## config.mk

```make
export PLATFORM = asap7
export DESIGN_NAME = uart_rx_fifo
export DESIGN_NICKNAME = d
export VERILOG_FILES = /design/src/rtl/uart_rx_fifo.sv
export SDC_FILE = /design/constraint.sdc
export NUM_CORES = 1
export LEC_CHECK = 0
export ABC_AREA = 1
export BUFFER_PORTS_ARGS = -buffer_cell BUFx4_ASAP7_75t_R
export CORE_MARGIN = 1
export CORE_UTILIZATION = 24
export CORNER = BC
export DETAILED_ROUTE_END_ITERATION = 10
export PLACE_DENSITY_LB_ADDON = 0.1
export RECOVER_POWER = 25
export SLEW_MARGIN = 20
export SYNTH_ARGS = -nofsm -noshare
export SYNTH_HDL_FRONTEND = slang
export SYNTH_SLANG_ARGS = --single-unit
```

## constraint.sdc

```tcl
# times in ps, capacitances in fF
create_clock -name clk -period 210 [get_ports clk]
set_input_delay 21 -clock clk [delete_from_list [all_inputs] [get_ports clk]]
set_output_delay 21 -clock clk [all_outputs]
set_load 2 [all_outputs]
```

## src/rtl/uart_rx_fifo.sv

```systemverilog
// UART receiver with configurable framing, 3-sample majority vote at mid-bit,
// a show-ahead RX FIFO and sticky framing/parity/overrun flags.
module uart_rx_fifo #(
    parameter int CLK_FREQ   = 27_000_000,
    parameter int BAUD_RATE  = 9600,
    parameter int DATA_BITS  = 8,
    parameter int PARITY     = 0,
    parameter int STOP_BITS  = 1,
    parameter int FIFO_DEPTH = 4
) (
    input  logic                 clk,
    input  logic                 rst_n,
    input  logic                 rx_pin,
    output logic [DATA_BITS-1:0] data,
    output logic                 available,
    input  logic                 rd_en,
    output logic                 frame_err,
    output logic                 parity_err,
    output logic                 overrun,
    input  logic                 clear_err
);
    localparam int CYCLE  = CLK_FREQ / BAUD_RATE;
    localparam int HALF   = CYCLE / 2;
    localparam int CNT_W  = $clog2(CYCLE + 1);
    localparam int IDX_W  = 4;
    localparam int PTR_W  = $clog2(FIFO_DEPTH);
    localparam int FCNT_W = PTR_W + 1;

    localparam logic [CNT_W-1:0]  SAMP_A    = CNT_W'(HALF - 1);
    localparam logic [CNT_W-1:0]  SAMP_B    = CNT_W'(HALF);
    localparam logic [CNT_W-1:0]  SAMP_C    = CNT_W'(HALF + 1);
    localparam logic [CNT_W-1:0]  BIT_END   = CNT_W'(CYCLE - 1);
    localparam logic [IDX_W-1:0]  LAST_DATA = IDX_W'(DATA_BITS - 1);
    localparam logic [IDX_W-1:0]  LAST_STOP = IDX_W'(STOP_BITS - 1);
    localparam logic [FCNT_W-1:0] FULL_CNT  = FCNT_W'(FIFO_DEPTH);

    typedef enum logic [2:0] {
        S_IDLE, S_START, S_DATA, S_PARITY, S_STOP, S_BREAK
    } state_t;

    function automatic logic majority(input logic a, input logic b, input logic c);
        return (a & b) | (a & c) | (b & c);
    endfunction

    function automatic logic parity_bad(input logic [DATA_BITS-1:0] d, input logic p);
        logic ones;
        ones = ^{d, p};
        return (PARITY == 1) ? ~ones : ones;
    endfunction

    logic                 sync1, sync2, rx_prev, primed;
    logic [1:0]           warm;
    logic                 rx_s, fall, vote, mid_last, bit_end;
    state_t               state, state_d;
    logic [CNT_W-1:0]     cnt, cnt_d;
    logic [IDX_W-1:0]     idx, idx_d;
    logic                 shift_en, fe_set, pe_set, push_set, push_p0;
    logic                 s0, s1;
    logic [DATA_BITS-1:0] shift_data;
    logic [DATA_BITS-1:0] mem [FIFO_DEPTH];
    logic [PTR_W-1:0]     wr_ptr, rd_ptr;
    logic [FCNT_W-1:0]    fcount;
    logic                 pop, full, wr_ok, ov_set;

    // Synchroniser; 'primed' blocks start detection until the line is seen
    // idle-high after reset, so a reset released mid-frame cannot fake a start edge.
    always_ff @(posedge clk or negedge rst_n) begin
        if (!rst_n) begin
            sync1   <= 1'b1;
            sync2   <= 1'b1;
            rx_prev <= 1'b1;
            warm    <= '0;
            primed  <= 1'b0;
        end else begin
            sync1   <= rx_pin;
            sync2   <= sync1;
            rx_prev <= sync2;
            warm    <= {warm[0], 1'b1};
            primed  <= primed | (warm[1] & sync2);
        end
    end

    assign rx_s     = sync2;
    assign fall     = primed & rx_prev & ~rx_s;
    assign mid_last = (cnt == SAMP_C);
    assign bit_end  = (cnt == BIT_END);
    assign vote     = majority(s0, s1, rx_s);

    always_comb begin
        state_d  = state;
        cnt_d    = cnt + 1'b1;
        idx_d    = idx;
        shift_en = 1'b0;
        fe_set   = 1'b0;
        pe_set   = 1'b0;
        push_set = 1'b0;
        case (state)
            S_IDLE: begin
                cnt_d = '0;
                idx_d = '0;
                if (fall) state_d = S_START;
            end
            S_START: begin
                if (mid_last && vote) begin
                    state_d = S_IDLE;
                    cnt_d   = '0;
                end else if (bit_end) begin
                    state_d = S_DATA;
                    cnt_d   = '0;
                end
            end
            S_DATA: begin
                shift_en = mid_last;
                if (bit_end) begin
                    cnt_d = '0;
                    if (idx == LAST_DATA) begin
                        idx_d   = '0;
                        state_d = (PARITY != 0) ? S_PARITY : S_STOP;
                    end else begin
                        idx_d = idx + 1'b1;
                    end
                end
            end
            S_PARITY: begin
                pe_set = mid_last & parity_bad(shift_data, vote);
                if (bit_end) begin
                    state_d = S_STOP;
                    cnt_d   = '0;
                end
            end
            S_STOP: begin
                if (mid_last) begin
                    if (!vote) begin
                        fe_set  = 1'b1;
                        state_d = S_BREAK;
                        cnt_d   = '0;
                    end else if (idx == LAST_STOP) begin
                        push_set = 1'b1;
                        state_d  = S_IDLE;
                        cnt_d    = '0;
                    end
                end else if (bit_end) begin
                    cnt_d = '0;
                    idx_d = idx + 1'b1;
                end
            end
            S_BREAK: begin
                cnt_d = '0;
                idx_d = '0;
                if (rx_s) state_d = S_IDLE;
            end
            default: state_d = S_IDLE;
        endcase
    end

    always_ff @(posedge clk or negedge rst_n) begin
        if (!rst_n) begin
            state   <= S_IDLE;
            cnt     <= '0;
            idx     <= '0;
            push_p0 <= 1'b0;
        end else begin
            state   <= state_d;
            cnt     <= cnt_d;
            idx     <= idx_d;
            push_p0 <= push_set;
        end
    end

    // Datapath: vote samples, deserialiser and FIFO storage (no reset needed)
    always_ff @(posedge clk) begin
        if (cnt == SAMP_A) s0 <= rx_s;
        if (cnt == SAMP_B) s1 <= rx_s;
        if (shift_en) shift_data <= {vote, shift_data[DATA_BITS-1:1]};
        if (wr_ok) mem[wr_ptr] <= shift_data;
    end

    assign available = (fcount != '0);
    assign pop       = rd_en & available;
    assign full      = (fcount == FULL_CNT);
    assign wr_ok     = push_p0 & (~full | pop);
    assign ov_set    = push_p0 & full & ~pop;
    assign data      = available ? mem[rd_ptr] : '0;

    always_ff @(posedge clk or negedge rst_n) begin
        if (!rst_n) begin
            wr_ptr <= '0;
            rd_ptr <= '0;
            fcount <= '0;
        end else begin
            if (wr_ok) wr_ptr <= wr_ptr + 1'b1;
            if (pop) rd_ptr <= rd_ptr + 1'b1;
            case ({wr_ok, pop})
                2'b10:   fcount <= fcount + 1'b1;
                2'b01:   fcount <= fcount - 1'b1;
                default: fcount <= fcount;
            endcase
        end
    end

    // Sticky flags: a set in the same cycle as clear_err wins
    always_ff @(posedge clk or negedge rst_n) begin
        if (!rst_n) begin
            frame_err  <= 1'b0;
            parity_err <= 1'b0;
            overrun    <= 1'b0;
        end else begin
            frame_err  <= fe_set | (frame_err & ~clear_err);
            parity_err <= pe_set | (parity_err & ~clear_err);
            overrun    <= ov_set | (overrun & ~clear_err);
        end
    end

endmodule

```

==> impl_metrics.yaml, run 1 <==
logic_synthesis:
  syn_avg_cell_area_sq_um: 0.142
  ys_ff_latch: 78
  synthFlopType: "DFFHQNx1"
  yosysWarnings: 1
  yosysSeqAreaShare_pct: 42.8
  synthCells: 426
  syn-cell-area_sq_um: 60.5
  synth_cell_types: 36
  synthArstFlopShare_pct: 46.2
routing:
  drc_errors: 0
  routed_via_density: 5.92
  dr.pass1.iters: 3
  wl_m2_um: 578
  wl_um: 1160
  vias: 3755
  drtIter0Drc: 65
  drt-wirelength-per-cell_um: 1.83
  wl_m3_um: 515
  dr_wl_m4_um: 52
  ant_nets: 0
power_and_ir_drop:
  p_int_mw: 1.30
  sw_frac_of_total_pct: 37.3
  pwr_density_cell_nw_per_um2: 29000
  max-vdd-ir-drop_v: 0.00745
  p_seq_share_pct: 28.0
  p_leak_nw: 42.3
  p_clk_share_pct: 26.0
  switchingPower_mw: 0.771
  p_comb_share_pct: 46.0
critical_path:
  cp.required_ps: 189
  worstSetupEndpointType: "output port"
  path_buf_inv: 4
  path_depth: 6
  crit_path_top_delay_cell: "DFFASRHQNx1"
  startpoint_type: "flip-flop"
  rr_worst_depth: 7
  path_class: "flip-flop to output port"
  worst_path_dominant_cell_family: "buffers and inverters"
  cpMostUsedCell: "BUFx3"
  crit_path_cell_trace: "BUFx3 -> INVx2 -> BUFx3 -> AO21x1 -> AOI21x1 -> BUFx4"
  cp_max_fo: 5
  max_stage_delay_ps: 48
  critPathArrivalTime_ps: 193
timing:
  hold_violations: 0
  slew_headroom_pct: 63.7
  fin_skew_ps: 3.28
  fin_crit_sh_pct: 102
  rsz0062_at_grt: "yes"
  whs_ps: 3.70
  layout_setup_ws_ps: -3.68
  max_freq_mhz: 4680
  min_period_ps: 214
  finalSetupViolCount: 8
  setup_tns_ps: -13.8
  worstMarginPinSlew_ps: 116
  slew_viol_final: 0
floorplanning:
  die_w_um: 17.9
  die_h_um: 17.9
  core-area_sq_um: 248
  initial_utilization_pct: 24.4
  placementRows: 58
  dieArea_sq_um: 319
  ios: 17
finish:
  multi_input_area_sq_um: 29.8
  fin_util_pct: 28.8
  mostFrequentLayoutCell: "NAND2x1"
  antenna_cells: 0
  stdcell_count: 634
  seqCellArea_sq_um: 25.9
  nets: 518
  syn_to_final_growth_pct: 18.1
  layout-drive-gt1-share_pct: 29.0
  final.fill_count: 1147
  final_cell_mix: "NAND2x1, AO21x1, DFFHQNx1"
clock_network:
  cts_inserted_buffers: 9
  htree_levels: 3
  clk_pin_slew_ps: 20
  tritoncts: "done"
  clockBufferDepth: 2
  root_buffer: "BUFx4"
  cts.sinks: 78
  insertion_delay_ps: 49
placement:
  dp_hpwl_um: 807
  gp_congestion: 0.515
  port_buffers: 16
  post-place-ws_ps: 8.69
  placed_cells: 599
outcome:
  violations: "setup timing"
  run_status: "finished, violations left"
worst_hold_path:
  hold_path.class: "primary input to asynchronous set/reset pin"
grt:
  track_usage_pct: 4.57
  grt.overflow.total: 0
  grt_pass1_vias: 3575
  grt_max_degree: 33
  grt_pass1_wl_um: 1830
run:
  cap_violations: 0
## through the flow
step / total power, mW / cell area (sq um)
final: 2.07 / 71.4
after global routing: 2.15 / 71.4
after CTS: 2.05 / 70.8
after detailed placement: 1.47 / 66.8
after global placement: 1.47 / 66.8
after floorplan: 1.27 / 62.0
## repair_timing
action | in CTS | in global routing
hold buffers | 10 | 0
cloned | 0 | 2
resized for setup | 11 | 7
pin swaps | 0 | 1
setup buffers | 4 | 3
hold endpoints to repair | 40 | 0
setup endpoints to repair | 9 | 11
## area by class of cell
| class | count | share of cell area, % |
|---|---|---|
| Clock inverter | 3 | 0.429 |
| Tie cell | 37 | 2.27 |
| Timing Repair inverter | 1 | 0.0817 |
| Tap cell | 116 | 4.74 |
| Sequential cell | 78 | 36.3 |
| Inverter | 48 | 3.23 |
| Timing Repair Buffer | 56 | 7.98 |
| Clock buffer | 13 | 3.23 |
| Multi-Input combinational cell | 282 | 41.8 |
## cell families (layout without fill, tap and decap cells)
group                  count (synthesis)  after routing  share of synthesized area, %
XOR/XNOR                              23             23                          6.10
AO/OA/AOI/OAI                        126            126                          21.5
other                                  1             37                        0.0723
AND/OR/NAND/NOR                      133            133                          21.8
buffers and inverters                 65            121                          7.76
flip-flops                            78             78                          42.8
## tightest hold or removal path, cell delays in order
cell,delay [ps]
BUFx2,10
BUFx2,11
BUFx2,11
BUFx4,20
## Yosys cell counts (all sizes together) (2+ instances only)
library cell   n  area share [%]
AND2           5            0.72
AND3          11             1.6
AND4           4            0.75
AO21          51             7.4
AOI21         29             5.6
BUF           17             4.0
DFFASRHQN     36              23
DFFHQN        42              20
INV           48             3.7
NAND2         65              10
NAND3          4             1.3
NOR2          36             5.7
NOR3           2            0.75
OA21          17             2.9
OAI21         27             5.2
OR2            2            0.29
OR4            2            0.34
XNOR2          3            0.80
XOR2          20             5.3
## routing by layer
| layer | vias up | GRT usage [%] | part of all wire (%) |
|---|---|---|---|
| M1 | 1512 | - | - |
| M6 | 0 | 0 | 0 |
| M4 | 16 | 1.35 | 4.5 |
| M7 | - | 0 | 0 |
| M5 | 0 | 1.07 | 1.4 |
| M2 | 2125 | 11.5 | 50 |
| M3 | 102 | 8.46 | 44 |
## sequential cells by signal (all words and copies together), names as in the netlist, 2 cells and up
register,count
cnt,12
idx,4
rd_ptr,2
shift_data,8
warm,2
mem,32
state,3
fcount,3
wr_ptr,2
## power by group through the flow
stage / clock network [mW] / registers, mW / logic (mW)
3_3_place_gp: 0 / 0.597 / 0.877
5_1_grt: 0.565 / 0.582 / 1.00
6_report: 0.537 / 0.580 / 0.952
4_1_cts: 0.548 / 0.582 / 0.923
3_5_place_dp: 0 / 0.598 / 0.877
2_1_floorplan: 0 / 0.602 / 0.669
## worst paths after layout
kind / endpoint / startpoint / slack, ps
max: data[0] / rd_ptr[1]$_DFFE_PN0P_ / -4
min: sync1$_DFF_PN1_ / rst_n / 4
max reg2reg: mem[3][2]$_DFFE_PP_ / fcount[1]$_DFFE_PN0P_ / 9
min reg2reg: warm[1]$_DFF_PN0_ / warm[0]$_DFF_PN0_ / 31
max in group asynchronous: state[0]$_DFFE_PN0P_ / rst_n / 134
min in group clk: frame_err$_DFF_PN0_ / clear_err / 7
Note: power is estimated with default switching activity, not from simulation.
==> run 2: changes to the inputs <==
- CELL_PAD_IN_SITES_DETAIL_PLACEMENT: default -> 1
- CELL_PAD_IN_SITES_GLOBAL_PLACEMENT: default -> 2
- SKIP_CTS_REPAIR_TIMING: default -> 1
- SLEW_MARGIN: 20 -> 40
==> impl_metrics.yaml, run 2 (synthesized netlist as in run 1, its figures left out) <==
outcome:
  run_status: "finished, violations left"
  violations: "setup timing"
finish:
  seqCellArea_sq_um: 25.9
  reg_top3: "mem (32), cnt (12), shift_data (8)"
  syn_to_final_growth_pct: 17.4
  finalInstanceArea_sq_um: 71.0
  largest_reg_flops: 32
  mostFrequentLayoutCell: "NAND2x1"
  layout-drive-gt1-share_pct: 29.4
  stdcell_count: 637
  antenna_cells: 0
  largest_register: "mem"
  multi_input_area_sq_um: 29.8
  final.fill_count: 1317
  nets: 521
  final_cell_mix: "NAND2x1, AO21x1, DFFHQNx1"
  fin_util_pct: 28.6
worst_hold_path:
  hold_path.class: "primary input to asynchronous set/reset pin"
power_and_ir_drop:
  max-vdd-ir-drop_v: 0.00758
  p_leak_nw: 41.3
  pwr_density_cell_nw_per_um2: 27300
routing:
  routed_via_density: 5.93
  ant_nets: 0
  wl_um: 1220
  dr.pass1.iters: 3
  drc_errors: 0
  vias: 3777
  drt-wirelength-per-cell_um: 1.92
  drtIter0Drc: 62
placement:
  placed_cells: 602
  gp_congestion: 0.506
  dp_hpwl_um: 850
  port_buffers: 16
  post_dp_cell_area_sq_um: 67.2
critical_path:
  reg2reg_to: "mem[1][1]$_DFFE_PP_"
  critPathCapture: "data[6]"
  cp_max_fo: 6
  critPathArrivalTime_ps: 196
  rr_worst_depth: 7
  path_class: "flip-flop to output port"
  cp.required_ps: 189
  worstSetupEndpointType: "output port"
  crit_start: "rd_ptr[1]$_DFFE_PN0P_"
  startpoint_type: "flip-flop"
  rr_startpoint: "fcount[1]$_DFFE_PN0P_"
  r2r_slack_ps: 6
timing:
  hold_violations: 0
  fin_skew_ps: 4.01
  rsz0062_at_grt: "yes"
  slew_viol_final: 0
  slew_headroom_pct: 61.2
  worstMarginPinSlew_ps: 124
  min_period_ps: 217
  layout_setup_ws_ps: -7.48
  fin_crit_sh_pct: 104
  max_freq_mhz: 4600
  whs_ps: 4.60
  finalSetupViolCount: 8
floorplanning:
  core-area_sq_um: 248
  die_w_um: 17.9
  die_h_um: 17.9
  dieArea_sq_um: 319
  ios: 17
  placementRows: 58
  initial_utilization_pct: 24.4
grt:
  grt.overflow.total: 0
  use_m2_pct: 11.7
  grt_pass1_wl_um: 1900
  top_usage_layer: "M2"
  grtUsagem3_pct: 8.81
  track_usage_pct: 4.72
  grt_pass1_vias: 3656
  grt_max_degree: 37
  grt_util_m4_pct: 1.17
clock_network:
  insertion_delay_ps: 50
  root_buffer: "BUFx4"
  cts.sinks: 78
  tritoncts: "done"
  cts_inserted_buffers: 9
  clockBufferDepth: 2
  htree_levels: 3
  clk_pin_slew_ps: 21
run:
  cap_violations: 0
## run 2: cell count changes in the layout (fill, tap and decap cells not counted), sizes merged
cell	before	now
CKINVDC	0	1
INV	52	54
## run 2: how the worst min path moves through the flow
stage | cells after the start | to | from | slack [ps]
after floorplan | 0 | rx_prev$_DFF_PN1_ | rst_n | -5
after global placement | 1 | sync1$_DFF_PN1_ | rx_pin | 27
after detailed placement | 1 | sync1$_DFF_PN1_ | rx_pin | 27
after CTS | 1 | sync1$_DFF_PN1_ | rx_pin | -29
after global routing | 4 | rx_s$_DFF_PN1_ | rst_n | 4
final | 4 | rx_s$_DFF_PN1_ | rst_n | 5
## run 2: worst max-delay path, cell delays in order, from the launching register on
cell and delay, ps:
DFFASRHQNx1 56, BUFx3 21, BUFx6f 14, AO21x1 15, AO21x1 17, AOI21x1 9
BUFx4f 14
## run 2: through the flow
step | setup TNS [ps] | power (mW) | worst slack [ps]
4_1_cts | -184 | 1.87 | -23.9
3_5_place_dp | 0 | 1.50 | 12.4
5_1_grt | -108 | 2.02 | -16.7
6_report | -32.2 | 1.94 | -7.48
3_3_place_gp | 0 | 1.50 | 13.0
2_1_floorplan | 0 | 1.27 | 11.1
## run 2: area by class of cell
cell class / instances / area share, %
multi-input cells: 282 / 42.1
flip-flops and latches: 78 / 36.5
repair buffers: 60 / 8.59
well taps: 116 / 4.77
inverters: 48 / 3.25
tie cells: 37 / 2.28
clock buffers: 9 / 1.29
clock inverters: 7 / 1.29
## run 2: metal layers
metal	routed length [um]	up-vias	share of wire [%]
M1	-	1518	-
M2	599	2175	49
M3	570	63	47
M4	30	21	2.5
M5	22	0	1.8
M6	0	0	0
M7	0	-	0
## run 2: where the power goes
part	switching [mW]	internal (mW)	total, mW
clock	0.243	0.130	0.374
combinational	0.508	0.469	0.977
sequential	0.0431	0.543	0.586
total	0.795	1.14	1.94
==> run 3: changes to the inputs <==
- CORE_MARGIN: 1 -> default
- clock period: 210 -> 270 ps (I/O delays scaled with it)
==> impl_metrics.yaml, run 3 (synthesized netlist as in run 1, its figures left out) <==
power_and_ir_drop:
  p_seq_share_pct: 32.7
  p_clk_share_pct: 22.6
  p_leak_nw: 37.9
  switchingPower_mw: 0.570
  max-vdd-ir-drop_v: 0.0111
  p_int_mw: 0.835
  p_comb_share_pct: 44.7
  sw_frac_of_total_pct: 40.6
  pwr_density_cell_nw_per_um2: 20800
critical_path:
  cpMostUsedCell: "AO21x1"
  critPathArrivalTime_ps: 218
  cp.required_ps: 243
  startpoint_type: "flip-flop"
  crit_path_cell_trace: "INVx1 -> AO21x1 -> AO21x1 -> AOI21x1 -> BUFx4"
  worstSetupEndpointType: "output port"
  path_class: "flip-flop to output port"
  crit_path_top_delay_cell: "DFFASRHQNx1"
  cp_max_fo: 16
  max_stage_delay_ps: 46
routing:
  drc_errors: 0
  drtIter0Drc: 51
  wl_m2_um: 589
  wl_um: 1190
  wl_m3_um: 536
  routed_via_density: 5.94
  dr.pass1.iters: 2
  vias: 3602
  dr_wl_m4_um: 38
  ant_nets: 0
  drt-wirelength-per-cell_um: 1.96
timing:
  max_freq_mhz: 4080
  hold_violations: 0
  setup_tns_ps: 0
  min_period_ps: 245
  worstMarginPinSlew_ps: 139
  slew_headroom_pct: 56.7
  fin_crit_sh_pct: 90.9
  finalSetupViolCount: 0
  slew_viol_final: 0
  rsz0062_at_grt: "no"
  fin_skew_ps: 3.22
grt:
  grt_pass1_vias: 3543
  grt_pass1_wl_um: 1890
  grt.overflow.total: 0
  grt_max_degree: 37
  track_usage_pct: 4.72
floorplanning:
  initial_utilization_pct: 24.4
  dieArea_sq_um: 319
  die_w_um: 17.9
  placementRows: 58
  ios: 17
  die_h_um: 17.9
  core-area_sq_um: 248
finish:
  largest_register: "mem"
  reg_top3: "mem (32), cnt (12), shift_data (8)"
  largest_reg_flops: 32
  mostFrequentLayoutCell: "NAND2x1"
  antenna_cells: 0
  fin_util_pct: 27.3
  final_cell_mix: "NAND2x1, AO21x1, DFFHQNx1"
  layout-drive-gt1-share_pct: 24.3
  final.fill_count: 1283
  nets: 491
  syn_to_final_growth_pct: 11.7
clock_network:
  clockBufferDepth: 2
  insertion_delay_ps: 49
  root_buffer: "BUFx4"
  htree_levels: 3
  clk_pin_slew_ps: 20
  tritoncts: "done"
  cts_inserted_buffers: 9
  cts.sinks: 78
placement:
  gp_congestion: 0.516
  port_buffers: 16
  dp_hpwl_um: 821
run:
  cap_violations: 0
outcome:
  run_status: "finished, final reports clean"
worst_hold_path:
  hold_path.class: "primary input to flip-flop"
## run 3: final timing paths
path,startpoint,cells after the start,to,slack (ps)
min in group asynchronous,rst_n,3,idx[0]$_DFFE_PN0P_,16
worst min register to register,sync1$_DFF_PN1_,1,rx_s$_DFF_PN1_,30
max in group asynchronous,rst_n,3,rx_s$_DFF_PN1_,189
worst max register to register,rx_s$_DFF_PN1_,6,cnt[1]$_DFF_PN0_,52
worst max-delay path,rd_ptr[1]$_DFFE_PN0P_,5,data[7],25
worst min-delay path,rx_pin,3,sync1$_DFF_PN1_,4
## run 3: layer usage
| layer | GRT usage, % | vias to the layer above | part of all wire [%] |
|---|---|---|---|
| M1 | - | 1457 | - |
| M2 | 12.1 | 2056 | 50 |
| M3 | 8.58 | 67 | 45 |
| M4 | 1.30 | 22 | 3.2 |
| M5 | 1.27 | 0 | 1.7 |
| M6 | 0 | 0 | 0 |
| M7 | 0 | - | 0 |
## run 3: critical path: cells and delay by family (launching register included)
kind | cells | cell delay [ps]
compound gates | 3 | 58
buf+inv | 2 | 63
flops | 1 | 46
## run 3: layout make-up
type | count | area (sq um) | share of cell area, %
well taps | 116 | 3.38 | 5.01
flip-flops and latches | 78 | 25.9 | 38.4
tie cells | 37 | 1.62 | 2.40
multi-input cells | 282 | 29.8 | 44.2
inverters | 48 | 2.26 | 3.35
clock buffers | 11 | 1.47 | 2.18
repair buffers | 30 | 2.73 | 4.04
clock inverters | 4 | 0.335 | 0.497
## run 3: power by group through the flow
stage / logic, mW / clock network, mW / registers (mW)
finish: 0.628 / 0.317 / 0.460
CTS: 0.633 / 0.324 / 0.461
floorplan: 0.520 / 0 / 0.468
global placement: 0.633 / 0 / 0.475
global route: 0.662 / 0.338 / 0.463
detailed placement: 0.632 / 0 / 0.475
## run 3: per-stage QoR
step	setup slack [ps]	hold slack, ps	std cells	cell area, sq um	power, mW
5_1_grt	11.8	1.37	606	67.5	1.46
3_3_place_gp	56.0	31.4	584	65.2	1.11
4_1_cts	21.1	-21.8	599	67.0	1.42
2_1_floorplan	71.1	1.21	462	62.0	0.988
6_report	24.7	3.94	606	67.5	1.40
3_5_place_dp	55.6	31.5	584	65.2	1.11
